==> src/rtl/rv32i_psram_lsu_pkg.sv <==
// Shared types for the rv32i PSRAM load/store unit: access sizes, FSM states
// and the alignment rule used to reject misaligned requests.
package rv32i_psram_lsu_pkg;

  typedef enum logic [1:0] {
    LSU_B = 2'd0,
    LSU_H = 2'd1,
    LSU_W = 2'd2
  } lsu_size_e;

  typedef enum logic [2:0] {
    IDLE  = 3'd0,
    ISSUE = 3'd1,
    GUARD = 3'd2,
    WAIT  = 3'd3,
    RESP  = 3'd4
  } lsu_state_e;

  function automatic logic lsu_misaligned(lsu_size_e size, logic [1:0] addr_lo);
    return ((size == LSU_H) && addr_lo[0]) || ((size == LSU_W) && (addr_lo != 2'b00));
  endfunction

endpackage

==> src/rtl/rv32i_psram_lsu_if.sv <==
// 16-bit PSRAM controller bus as seen by the LSU (master) and controller (slave).
interface rv32i_psram_lsu_if #(
  parameter int unsigned ADDR_W = 23
);
  logic [ADDR_W-2:0] ps_addr;
  logic [15:0]       ps_data_in;
  logic              ps_write_en;
  logic              ps_read_en;
  logic              ps_write_high_byte;
  logic              ps_write_low_byte;
  logic              ps_busy;
  logic              ps_read_avail;
  logic [15:0]       ps_data_out;

  modport master (
    output ps_addr, ps_data_in, ps_write_en, ps_read_en,
           ps_write_high_byte, ps_write_low_byte,
    input  ps_busy, ps_read_avail, ps_data_out
  );

  modport slave (
    input  ps_addr, ps_data_in, ps_write_en, ps_read_en,
           ps_write_high_byte, ps_write_low_byte,
    output ps_busy, ps_read_avail, ps_data_out
  );
endinterface

==> src/rtl/rv32i_psram_lsu_load_align.sv <==
// Load data alignment: selects the addressed byte/half/word from the captured
// PSRAM beats and sign- or zero-extends it to 32 bits.
module lsu_load_align
  import rv32i_psram_lsu_pkg::*;
(
  input  logic [15:0] beat0,
  input  logic [15:0] beat1,
  input  logic        addr0,
  input  lsu_size_e   size,
  input  logic        is_unsigned,
  output logic [31:0] rdata
);
  logic [7:0] lane_b;

  always_comb begin
    lane_b = addr0 ? beat0[15:8] : beat0[7:0];
    rdata  = '0;
    case (size)
      LSU_B:   rdata = {{24{~is_unsigned & lane_b[7]}}, lane_b};
      LSU_H:   rdata = {{16{~is_unsigned & beat0[15]}}, beat0};
      LSU_W:   rdata = {beat1, beat0};
      default: rdata = '0;
    endcase
  end
endmodule

==> src/rtl/rv32i_psram_lsu.sv <==
// rv32i MA-stage load/store unit onto a 16-bit PSRAM controller.
// Optional one-entry store buffer: define RV32I_LSU_STORE_BUFFER_EN.
module rv32i_psram_lsu
  import rv32i_psram_lsu_pkg::*;
#(
  parameter int unsigned ADDR_W = 23
) (
  input  logic        clk,
  input  logic        reset_n,
  input  logic        req_valid,
  input  logic        req_we,
  input  lsu_size_e   req_size,
  input  logic        req_unsigned,
  input  logic [31:0] req_addr,
  input  logic [31:0] req_wdata,
  output logic        stall,
  output logic        rsp_valid,
  output logic [31:0] rsp_rdata,
  output logic        misaligned,
  rv32i_psram_lsu_if.master ps
);
  localparam logic [ADDR_W-2:0] WADDR_ONE = {{(ADDR_W-2){1'b0}}, 1'b1};

  lsu_state_e        state_q, state_d;
  lsu_size_e         size_q;
  logic              we_q, uns_q, addr0_q, mis_q, beat_q;
  logic [15:0]       wdata_hi_q, beat0_q, beat1_q, ps_data_q;
  logic [ADDR_W-2:0] ps_addr_q;
  logic              ps_hi_q, ps_lo_q;
  logic              mis_now, accept, issue, beat_done, next_beat, stall_raw;
  logic [31:0]       align_rdata;
  logic              unused_addr;

  assign mis_now     = lsu_misaligned(req_size, req_addr[1:0]);
  assign unused_addr = ^req_addr[31:ADDR_W];

  always_comb begin
    state_d   = state_q;
    accept    = 1'b0;
    issue     = 1'b0;
    beat_done = 1'b0;
    next_beat = 1'b0;
    case (state_q)
      IDLE: if (req_valid) begin
        accept  = 1'b1;
        state_d = mis_now ? RESP : ISSUE;
      end
      ISSUE: if (!ps.ps_busy) begin
        issue   = 1'b1;
        state_d = GUARD;
      end
      GUARD: state_d = WAIT;
      WAIT: begin
        beat_done = we_q ? !ps.ps_busy : ps.ps_read_avail;
        if (beat_done) begin
          next_beat = (size_q == LSU_W) && !beat_q;
          state_d   = next_beat ? ISSUE : RESP;
        end
      end
      RESP:    state_d = IDLE;
      default: state_d = IDLE;
    endcase
  end

`ifdef RV32I_LSU_STORE_BUFFER_EN
  // buf_q marks the in-flight access as a posted store: the core was already
  // acknowledged, so only a new request is held back while it drains.
  logic buf_q, ack_q;

  always_comb begin
    stall_raw = 1'b0;
    if (state_q == IDLE)
      stall_raw = req_valid && !(req_we && !mis_now);
    else if (buf_q)
      stall_raw = req_valid;
    else
      stall_raw = (state_q != RESP);
  end

  assign rsp_valid = ack_q || ((state_q == RESP) && !mis_q && !buf_q);

  always_ff @(posedge clk or negedge reset_n) begin
    if (!reset_n) begin
      buf_q <= 1'b0;
      ack_q <= 1'b0;
    end else begin
      ack_q <= accept && req_we && !mis_now;
      if (accept)
        buf_q <= req_we && !mis_now;
      else if (state_q == RESP)
        buf_q <= 1'b0;
    end
  end
`else
  assign stall_raw = (state_q == IDLE) ? req_valid : (state_q != RESP);
  assign rsp_valid = (state_q == RESP) && !mis_q;
`endif

  assign stall      = reset_n && stall_raw;
  assign misaligned = (state_q == RESP) && mis_q;
  assign rsp_rdata  = ((state_q == RESP) && !mis_q && !we_q) ? align_rdata : '0;

  assign ps.ps_read_en         = issue && !we_q;
  assign ps.ps_write_en        = issue && we_q;
  assign ps.ps_addr            = ps_addr_q;
  assign ps.ps_data_in         = ps_data_q;
  assign ps.ps_write_high_byte = ps_hi_q;
  assign ps.ps_write_low_byte  = ps_lo_q;

  always_ff @(posedge clk or negedge reset_n) begin
    if (!reset_n) begin
      state_q    <= IDLE;
      size_q     <= LSU_B;
      we_q       <= 1'b0;
      uns_q      <= 1'b0;
      addr0_q    <= 1'b0;
      mis_q      <= 1'b0;
      beat_q     <= 1'b0;
      wdata_hi_q <= '0;
      beat0_q    <= '0;
      beat1_q    <= '0;
      ps_data_q  <= '0;
      ps_addr_q  <= '0;
      ps_hi_q    <= 1'b0;
      ps_lo_q    <= 1'b0;
    end else begin
      state_q <= state_d;
      if (accept) begin
        we_q       <= req_we;
        size_q     <= req_size;
        uns_q      <= req_unsigned;
        addr0_q    <= req_addr[0];
        mis_q      <= mis_now;
        beat_q     <= 1'b0;
        wdata_hi_q <= req_wdata[31:16];
        if (!mis_now) begin
          ps_addr_q <= req_addr[ADDR_W-1:1];
          if (req_size == LSU_B) begin
            ps_data_q <= {2{req_wdata[7:0]}};
            ps_hi_q   <= req_addr[0];
            ps_lo_q   <= ~req_addr[0];
          end else begin
            ps_data_q <= req_wdata[15:0];
            ps_hi_q   <= 1'b1;
            ps_lo_q   <= 1'b1;
          end
        end
      end
      if (beat_done && !we_q) begin
        if (beat_q) beat1_q <= ps.ps_data_out;
        else        beat0_q <= ps.ps_data_out;
      end
      if (next_beat) begin
        beat_q    <= 1'b1;
        ps_addr_q <= ps_addr_q + WADDR_ONE;
        ps_data_q <= wdata_hi_q;
      end
    end
  end

  lsu_load_align u_align (
    .beat0       (beat0_q),
    .beat1       (beat1_q),
    .addr0       (addr0_q),
    .size        (size_q),
    .is_unsigned (uns_q),
    .rdata       (align_rdata)
  );
endmodule

==> src/flat_wrapper.sv <==
// flat-port wrapper written by rule: the top's interface ports become plain ports
module rv32i_psram_lsu_flat import rv32i_psram_lsu_pkg::*;
#(
  parameter int unsigned ADDR_W = 23
)
  (clk, reset_n, req_valid, req_we, req_size, req_unsigned, req_addr, req_wdata, stall, rsp_valid, rsp_rdata, misaligned, ps_ps_addr, ps_ps_data_in, ps_ps_write_en, ps_ps_read_en, ps_ps_write_high_byte, ps_ps_write_low_byte, ps_ps_busy, ps_ps_read_avail, ps_ps_data_out);
  rv32i_psram_lsu_if #(.ADDR_W(ADDR_W)) ps_i ();
  input  logic clk;
  input  logic reset_n;
  input  logic req_valid;
  input  logic req_we;
  input  lsu_size_e req_size;
  input  logic req_unsigned;
  input  logic [31:0] req_addr;
  input  logic [31:0] req_wdata;
  output logic stall;
  output logic rsp_valid;
  output logic [31:0] rsp_rdata;
  output logic misaligned;
  output wire logic [$bits(ps_i.ps_addr)-1:0] ps_ps_addr;
  output wire logic [$bits(ps_i.ps_data_in)-1:0] ps_ps_data_in;
  output wire logic [$bits(ps_i.ps_write_en)-1:0] ps_ps_write_en;
  output wire logic [$bits(ps_i.ps_read_en)-1:0] ps_ps_read_en;
  output wire logic [$bits(ps_i.ps_write_high_byte)-1:0] ps_ps_write_high_byte;
  output wire logic [$bits(ps_i.ps_write_low_byte)-1:0] ps_ps_write_low_byte;
  input wire logic [$bits(ps_i.ps_busy)-1:0] ps_ps_busy;
  input wire logic [$bits(ps_i.ps_read_avail)-1:0] ps_ps_read_avail;
  input wire logic [$bits(ps_i.ps_data_out)-1:0] ps_ps_data_out;
  assign ps_ps_addr = ps_i.ps_addr;
  assign ps_ps_data_in = ps_i.ps_data_in;
  assign ps_ps_write_en = ps_i.ps_write_en;
  assign ps_ps_read_en = ps_i.ps_read_en;
  assign ps_ps_write_high_byte = ps_i.ps_write_high_byte;
  assign ps_ps_write_low_byte = ps_i.ps_write_low_byte;
  assign ps_i.ps_busy = ps_ps_busy;
  assign ps_i.ps_read_avail = ps_ps_read_avail;
  assign ps_i.ps_data_out = ps_ps_data_out;
  rv32i_psram_lsu #(.ADDR_W(ADDR_W)) u_core (.clk(clk), .reset_n(reset_n), .req_valid(req_valid), .req_we(req_we), .req_size(req_size), .req_unsigned(req_unsigned), .req_addr(req_addr), .req_wdata(req_wdata), .stall(stall), .rsp_valid(rsp_valid), .rsp_rdata(rsp_rdata), .misaligned(misaligned), .ps(ps_i));
endmodule
==> config.mk <==
export PLATFORM = asap7
export DESIGN_NAME = rv32i_psram_lsu_flat
export DESIGN_NICKNAME = d
export VERILOG_FILES = /design/src/rtl/rv32i_psram_lsu_pkg.sv /design/src/rtl/rv32i_psram_lsu_if.sv /design/src/rtl/rv32i_psram_lsu_load_align.sv /design/src/rtl/rv32i_psram_lsu.sv /design/src/flat_wrapper.sv
export SDC_FILE = /design/constraint.sdc
export NUM_CORES = 1
export LEC_CHECK = 0
export BUFFER_PORTS_ARGS = -buffer_cell BUFx2_ASAP7_75t_R
export CORE_ASPECT_RATIO = 1.2
export CORE_MARGIN = 2
export CORE_UTILIZATION = 50
export CORNER = BC
export CTS_BUF_LIST = BUFx16f_ASAP7_75t_R
export DETAILED_ROUTE_END_ITERATION = 10
export GPL_TIMING_DRIVEN = 0
export PLACE_DENSITY = 0.77
export SETUP_SLACK_MARGIN = 30.0
export SLEW_MARGIN = 20
export SYNTH_ARGS = -nofsm -noshare
export SYNTH_HDL_FRONTEND = slang
export SYNTH_HIERARCHICAL = 1
export SYNTH_MINIMUM_KEEP_SIZE = 0
export SYNTH_SLANG_ARGS = --single-unit
==> constraint.sdc <==
# times in ps, capacitances in fF
create_clock -name clk -period 480 [get_ports clk]
set_input_delay 24 -clock clk [delete_from_list [all_inputs] [get_ports clk]]
set_output_delay 24 -clock clk [all_outputs]
set_load 10 [all_outputs]
### Word level (Yosys, flattened, before mapping)

Cells that the tools add are included.

* register bits: 98
* input bits: 89
* output and inout bits: 77
* logic and storage cells: 88

* add/sub/neg operators: 1
* eq/ne operators: 13
* muxes and demuxes: 29
* bitwise operators: 6
* reductions and logical operators: 25

Operators with widths (count)
* $pmux W32 S3: 1
* $mux W22: 3
* $mux W16: 4
* $mux W32: 1
* $add A22 B1 Y22 const B: 1
* $mux W3: 5
* $mux W1: 13
* $pmux W3 S4: 1
* $logic_and A1 B1 Y1: 10
* $mux W8: 1
* $reduce_and A2 Y1: 4
* $eq A3 B2 Y1 const B: 2
* $ne A2 B2 Y1 const B: 3
* $eq A2 B1 Y1 const B: 2
* $eq A2 B2 Y1 const B: 2
* $logic_not A1 Y1: 4
* $logic_not A2 Y1: 2
* $not A1 Y1: 4
* $reduce_bool A2 Y1: 2
* $eq A3 B1 Y1 const B: 1
* $eq A3 B3 Y1 const B: 1
* $logic_not A3 Y1: 1
* $ne A3 B3 Y1 const B: 1
* $reduce_and A3 Y1: 1
* 3 further kinds: 4

### Longest topological paths before layout

* depth after elaboration: 6
* mapped depth: 8
* mapped depth without buffers: 6

### Hierarchy

The synthesis kept the hierarchy.

By module, submodules not included
* rv32i_psram_lsu: instances 1, cells each 556, area each 75.247 um2, sequential area each 37.150 um2
* lsu_load_align: instances 1, cells each 86, area each 8.617 um2, sequential area each 0.000 um2

### Worst setup path after synthesis

OpenSTA, ideal clock, no wires.

* path kind: reg-to-reg
* start: register u_core.ps_addr_q[1] (netlist: u_core/ps.ps_addr[1])
* end: register u_core.ps_addr_q[19] (netlist: u_core/ps.ps_addr[19])
* library setup time: 14.6 ps
* data arrival time: 219.8 ps
* data required time: 465.4 ps
* slack: 245.6 ps
* cell stages (with the launch flop): 8
* path buffers: 1
* clock period less this slack: 234.4 ps
* path through: DFFASRHQNx1 > OR5x1 > BUFx3 > OR4x2 > OR3x2 > AO32x1 > AO221x1 > INVx2

* longest elaborated chain between the ends: 2

Ends and longest elaborated chain
* start: declaration: line rv32i_psram_lsu.sv:28 `logic [ADDR_W-2:0] ps_addr_q;`
* start signal: assignment: line rv32i_psram_lsu.sv:137 `ps_addr_q <= req_addr[ADDR_W-1:1];`
* start signal: assignment: line rv32i_psram_lsu.sv:155 `ps_addr_q <= ps_addr_q + WADDR_ONE;`
* $add A22 B1 Y22: line rv32i_psram_lsu.sv:155
* $mux W22: line rv32i_psram_lsu.sv:153 `if (next_beat) begin`

Every way passes these cells.
A chain may end at the register's enable or synchronous reset.

### Worst setup path after layout

* start: register u_core.state_q[2]
* end: output port stall

* longest elaborated chain between the ends: 3
* elaborated cells between the ends (all ways): 4
* classes of those cells: 1 x eq/ne; 1 x mux; 2 x reduce/logical

Ends and longest elaborated chain
* start: declaration: line rv32i_psram_lsu.sv:24 `lsu_state_e state_q, state_d;`
* start signal: assignment: line rv32i_psram_lsu.sv:127 `state_q <= state_d;`
* $ne A3 B3 Y1 / $logic_not A3 Y1 (equally long branches): line rv32i_psram_lsu.sv:95 `assign stall_raw = (state_q == IDLE) ? req_valid : (state_q != RESP);`
* $mux W1 *: line rv32i_psram_lsu.sv:95
* $logic_and A1 B1 Y1 *: line rv32i_psram_lsu.sv:99 `assign stall = reset_n && stall_raw;`
* end: declaration: line flat_wrapper.sv:16 `output logic stall;`

Every way passes the cells marked *; elsewhere a longest branch is shown, timed or not.

==> impl_metrics.tcl <==
set metrics [dict create \
    grt_max_degree 44 \
    cts_root_buf "BUFx16f" \
    yosys.area_share.adder 0 \
    power_frac_comb 0.541 \
    period_needed_ps 278 \
    p_leak_uw 0.0542 \
    worstReg2RegStart "u_core/ps.ps_addr[1]" \
    pwr-share-clk 0.144 \
    area_growth_pct 30.0 \
    ir_drop_mv 4.14 \
    drtIter0Drc 237 \
    slowest_delay_ps 58 \
    clk_latency_ps 41 \
    fin_total_pwr_uw 2080 \
    gr-total-overflow 0 \
    ys_ff_latch 98 \
    synth_flop_cell "DFFASRHQNx1" \
    place_area_sq_um 103 \
    design_area_sq_um 109 \
    synth-simple-area-share 0.187 \
    wl_per_cell_microns 2.18 \
    rsz0062_at_grt "no" \
    skew_ps 5.51 \
    final_util 0.675 \
    pwr_density_cell_mw_per_mm2 19100 \
    dieArea_sq_um 288 \
    fin_crit_sh 0.579 \
    routed_via_density 6.95 \
    setup_tns_ps 0 \
    hold_viol_final 1 \
    worstPathCellList "AND3x1 -> AND2x2 -> BUFx2 -> BUFx2 -> OA21x2 -> BUFx2" \
    clkTransAtPathRegs_ps 11 \
    seq_area_sq_um 37.1 \
    multi_input_area_sq_um 37.7 \
    crit_start "u_core/state_q[2]" \
    fin_nets 1032 \
    cp-end-kind "primary output" \
    ys_types 40 \
    cts_buffers 9 \
    holdWs_ps -0.490 \
    globalplace.congestion 0.582 \
    regToRegSetupSlack_ps 228 \
    crit_family "buffers and inverters" \
    drive_gt1_frac 0.335 \
    relSlewSlack 0.804 \
    worstMarginPinSlew_ps 62.7 \
    grt_pass1_vias 6799 \
    synthCells 642 \
    path_common_cell "BUFx2" \
    coreArea_sq_um 161 \
    firstDrtPassIters 4 \
    violations "hold timing" \
    syn_avg_cell_area_sq_um 0.131 \
    yosys.area_share.xor_xnor 0.00591 \
    io_pins 166 \
    drt_wl_total_microns 2290 \
    criticalPathCategory "reg2out" \
    ys_seq_area_frac 0.443 \
    yosys_warnings 34 \
    crit_arrival_ps 254 \
    grt_use_total 0.0942 \
    vias 7294 \
    p_int_uw 1160 \
    status "finished with violations" \
    crit_cells 6 \
    finalSetupViolCount 0 \
    r2r_end "u_core/ps.ps_addr[21]" \
    portBuffers 156 \
    required_ps 456 \
    cts_tree "done" \
    grt_pass1_wl_microns 3480 \
    synth-compound-area-share 0.257 \
    htree_num_levels 3 \
    switching_share 0.444 \
    fmax_mhz 3600 \
    drc 0 \
    postSynth.asyncResetShare 1.00 \
    maxCapViolCount 0 \
    start_util 0.520 \
    cp_num_buf_inv 3 \
    n_antenna_cell 0 \
    dp_hpwl_microns 1830 \
    num-fill-cells 864 \
    rows 51 \
    crit_fanout 10 \
    netlist_area_sq_um 83.9 \
    die_x_microns 15.8 \
    synth_comb_area_leader "compound AO/OA/AOI/OAI gates" \
    power.switching_uw 926 \
    min_path_type "in2async" \
    postRouteAntennaNets 0 \
    endpoint "stall" \
    p_seq_frac 0.315 \
    cp_slowest_cell "DFFASRHQNx1" \
    cts_resized 0 \
    drv_slew 0 \
    rr_worst_depth 7 \
    clock-sinks 98 \
    start_kind "flip-flop" \
    clock_path_buffers 2 \
    dieHeight_microns 18.2 \
]
## registers in the layout, summed over array words and instances, names as in the netlist
| register | cells |
|---|---|
| u_core/ps.ps_addr | 22 |
| u_core/beat0_q | 16 |
| u_core/beat1_q | 16 |
| u_core/ps.ps_data_in | 16 |
| u_core/wdata_hi_q | 16 |
| u_core/state_q | 3 |
| u_core/size_q | 2 |
| u_core/addr0_q | 1 |
| u_core/beat_q | 1 |
| u_core/mis_q | 1 |
| u_core/ps.ps_write_high_byte | 1 |
| u_core/ps.ps_write_low_byte | 1 |
| u_core/uns_q | 1 |
| u_core/we_q | 1 |
## per-layer routing
layer,global-route usage,wire (microns)
M2,0.193,725
M3,0.194,1130
M4,0.0437,326
M5,0.0290,102
M6,0,0
M7,0,0
## power groups by stage
stage | combinational, uW | sequential (uW) | clock, uW
6_report | 1130 | 657 | 300
5_1_grt | 1160 | 665 | 310
4_1_cts | 1120 | 656 | 301
3_5_place_dp | 1110 | 661 | 0
3_3_place_gp | 1100 | 659 | 0
2_1_floorplan | 938 | 644 | 0
## worst min-delay path by stage
| stage | endpoint | slack, ps | start | cells past startpoint |
|---|---|---|---|---|
| floorplan | u_core/addr0_q | 7 | reset_n | 0 |
| global placement | u_core/wdata_hi_q[9] | 39 | req_wdata[25] | 2 |
| detailed placement | u_core/ps.ps_addr[21] | 29 | reset_n | 1 |
| CTS | u_core/beat0_q[9] | 0.1 | ps_ps_data_out[9] | 2 |
| global route | u_core/state_q[0] | 0.06 | req_valid | 2 |
| finish | u_core/ps.ps_addr[5] | -0.5 | reset_n | 2 |
## area by class of cell
type / count / share of cell area
plain buffers: 48 / 0.0349
inverters: 117 / 0.0474
well taps: 102 / 0.0273
tie cells: 98 / 0.0393
clock inverters: 6 / 0.00401
flip-flops and latches: 98 / 0.341
clock buffers: 9 / 0.0265
repair buffers: 193 / 0.134
multi-input cells: 378 / 0.346
## metrics by stage
step | setup slack [ps] | std cells
2_1_floorplan | 246 | 739
3_3_place_gp | 232 | 997
3_5_place_dp | 233 | 999
4_1_cts | 204 | 1045
5_1_grt | 195 | 1049
6_report | 202 | 1049
## kinds of logic (layout without fill, tap and decap cells)
family	Yosys count	in the layout
compound gates	204	204
simple gates	171	171
buf+inv	165	373
flops	98	98
xor+xnor	3	3
other cells	1	98
## synthesized netlist by cell type, types with 2 or more instances
| cell type | n | area share |
|---|---|---|
| OR5x1 | 4 | 0.0056 |
| OR4x1 | 4 | 0.0049 |
| NAND2x1 | 21 | 0.022 |
| OAI22x1 | 9 | 0.016 |
| AO21x2 | 2 | 0.0024 |
| AOI21x1 | 13 | 0.018 |
| AO21x1 | 87 | 0.091 |
| OA21x2 | 23 | 0.028 |
| BUFx2 | 39 | 0.034 |
| OR2x2 | 7 | 0.0073 |
| BUFx3 | 6 | 0.0063 |
| NAND3x1 | 2 | 0.0038 |
| OA211x2 | 7 | 0.0097 |
| BUFx6f | 3 | 0.0052 |
| NOR2x1 | 70 | 0.073 |
| INVx1 | 115 | 0.060 |
| AND2x2 | 7 | 0.0073 |
| OR3x1 | 7 | 0.0073 |
| OAI21x1 | 3 | 0.0042 |
| AND4x1 | 5 | 0.0061 |
| AO221x1 | 9 | 0.016 |
| OR2x4 | 2 | 0.0028 |
| OR3x4 | 2 | 0.0031 |
| AND3x1 | 35 | 0.037 |
| AO32x1 | 48 | 0.067 |
| DFFASRHQNx1 | 98 | 0.44 |
## cell usage in the layout, fill, tap and decap left out, drive strengths merged
cell       instances
OA222              1
OR2                9
AND3              36
OR3               10
NAND2             21
AND5               1
AO221              9
AO21              89
TIEHI             98
OR4                5
BUF              250
NOR2              70
NAND3              2
OA22               1
XOR2               1
OA211              7
OAI22              9
INV              123
OR5                4
AOI21             13
DFFASRHQN         98
OAI21              3
OA21              23
AO32              48
AO222              1
XNOR2              2
AND2               8
AND4               5
## what timing repair did
item                      4_1_cts  5_1_grt
hold buffers                   31        4
setup buffers                   0        0
hold endpoints to repair       58        7
(Power assumes the default switching activity.)
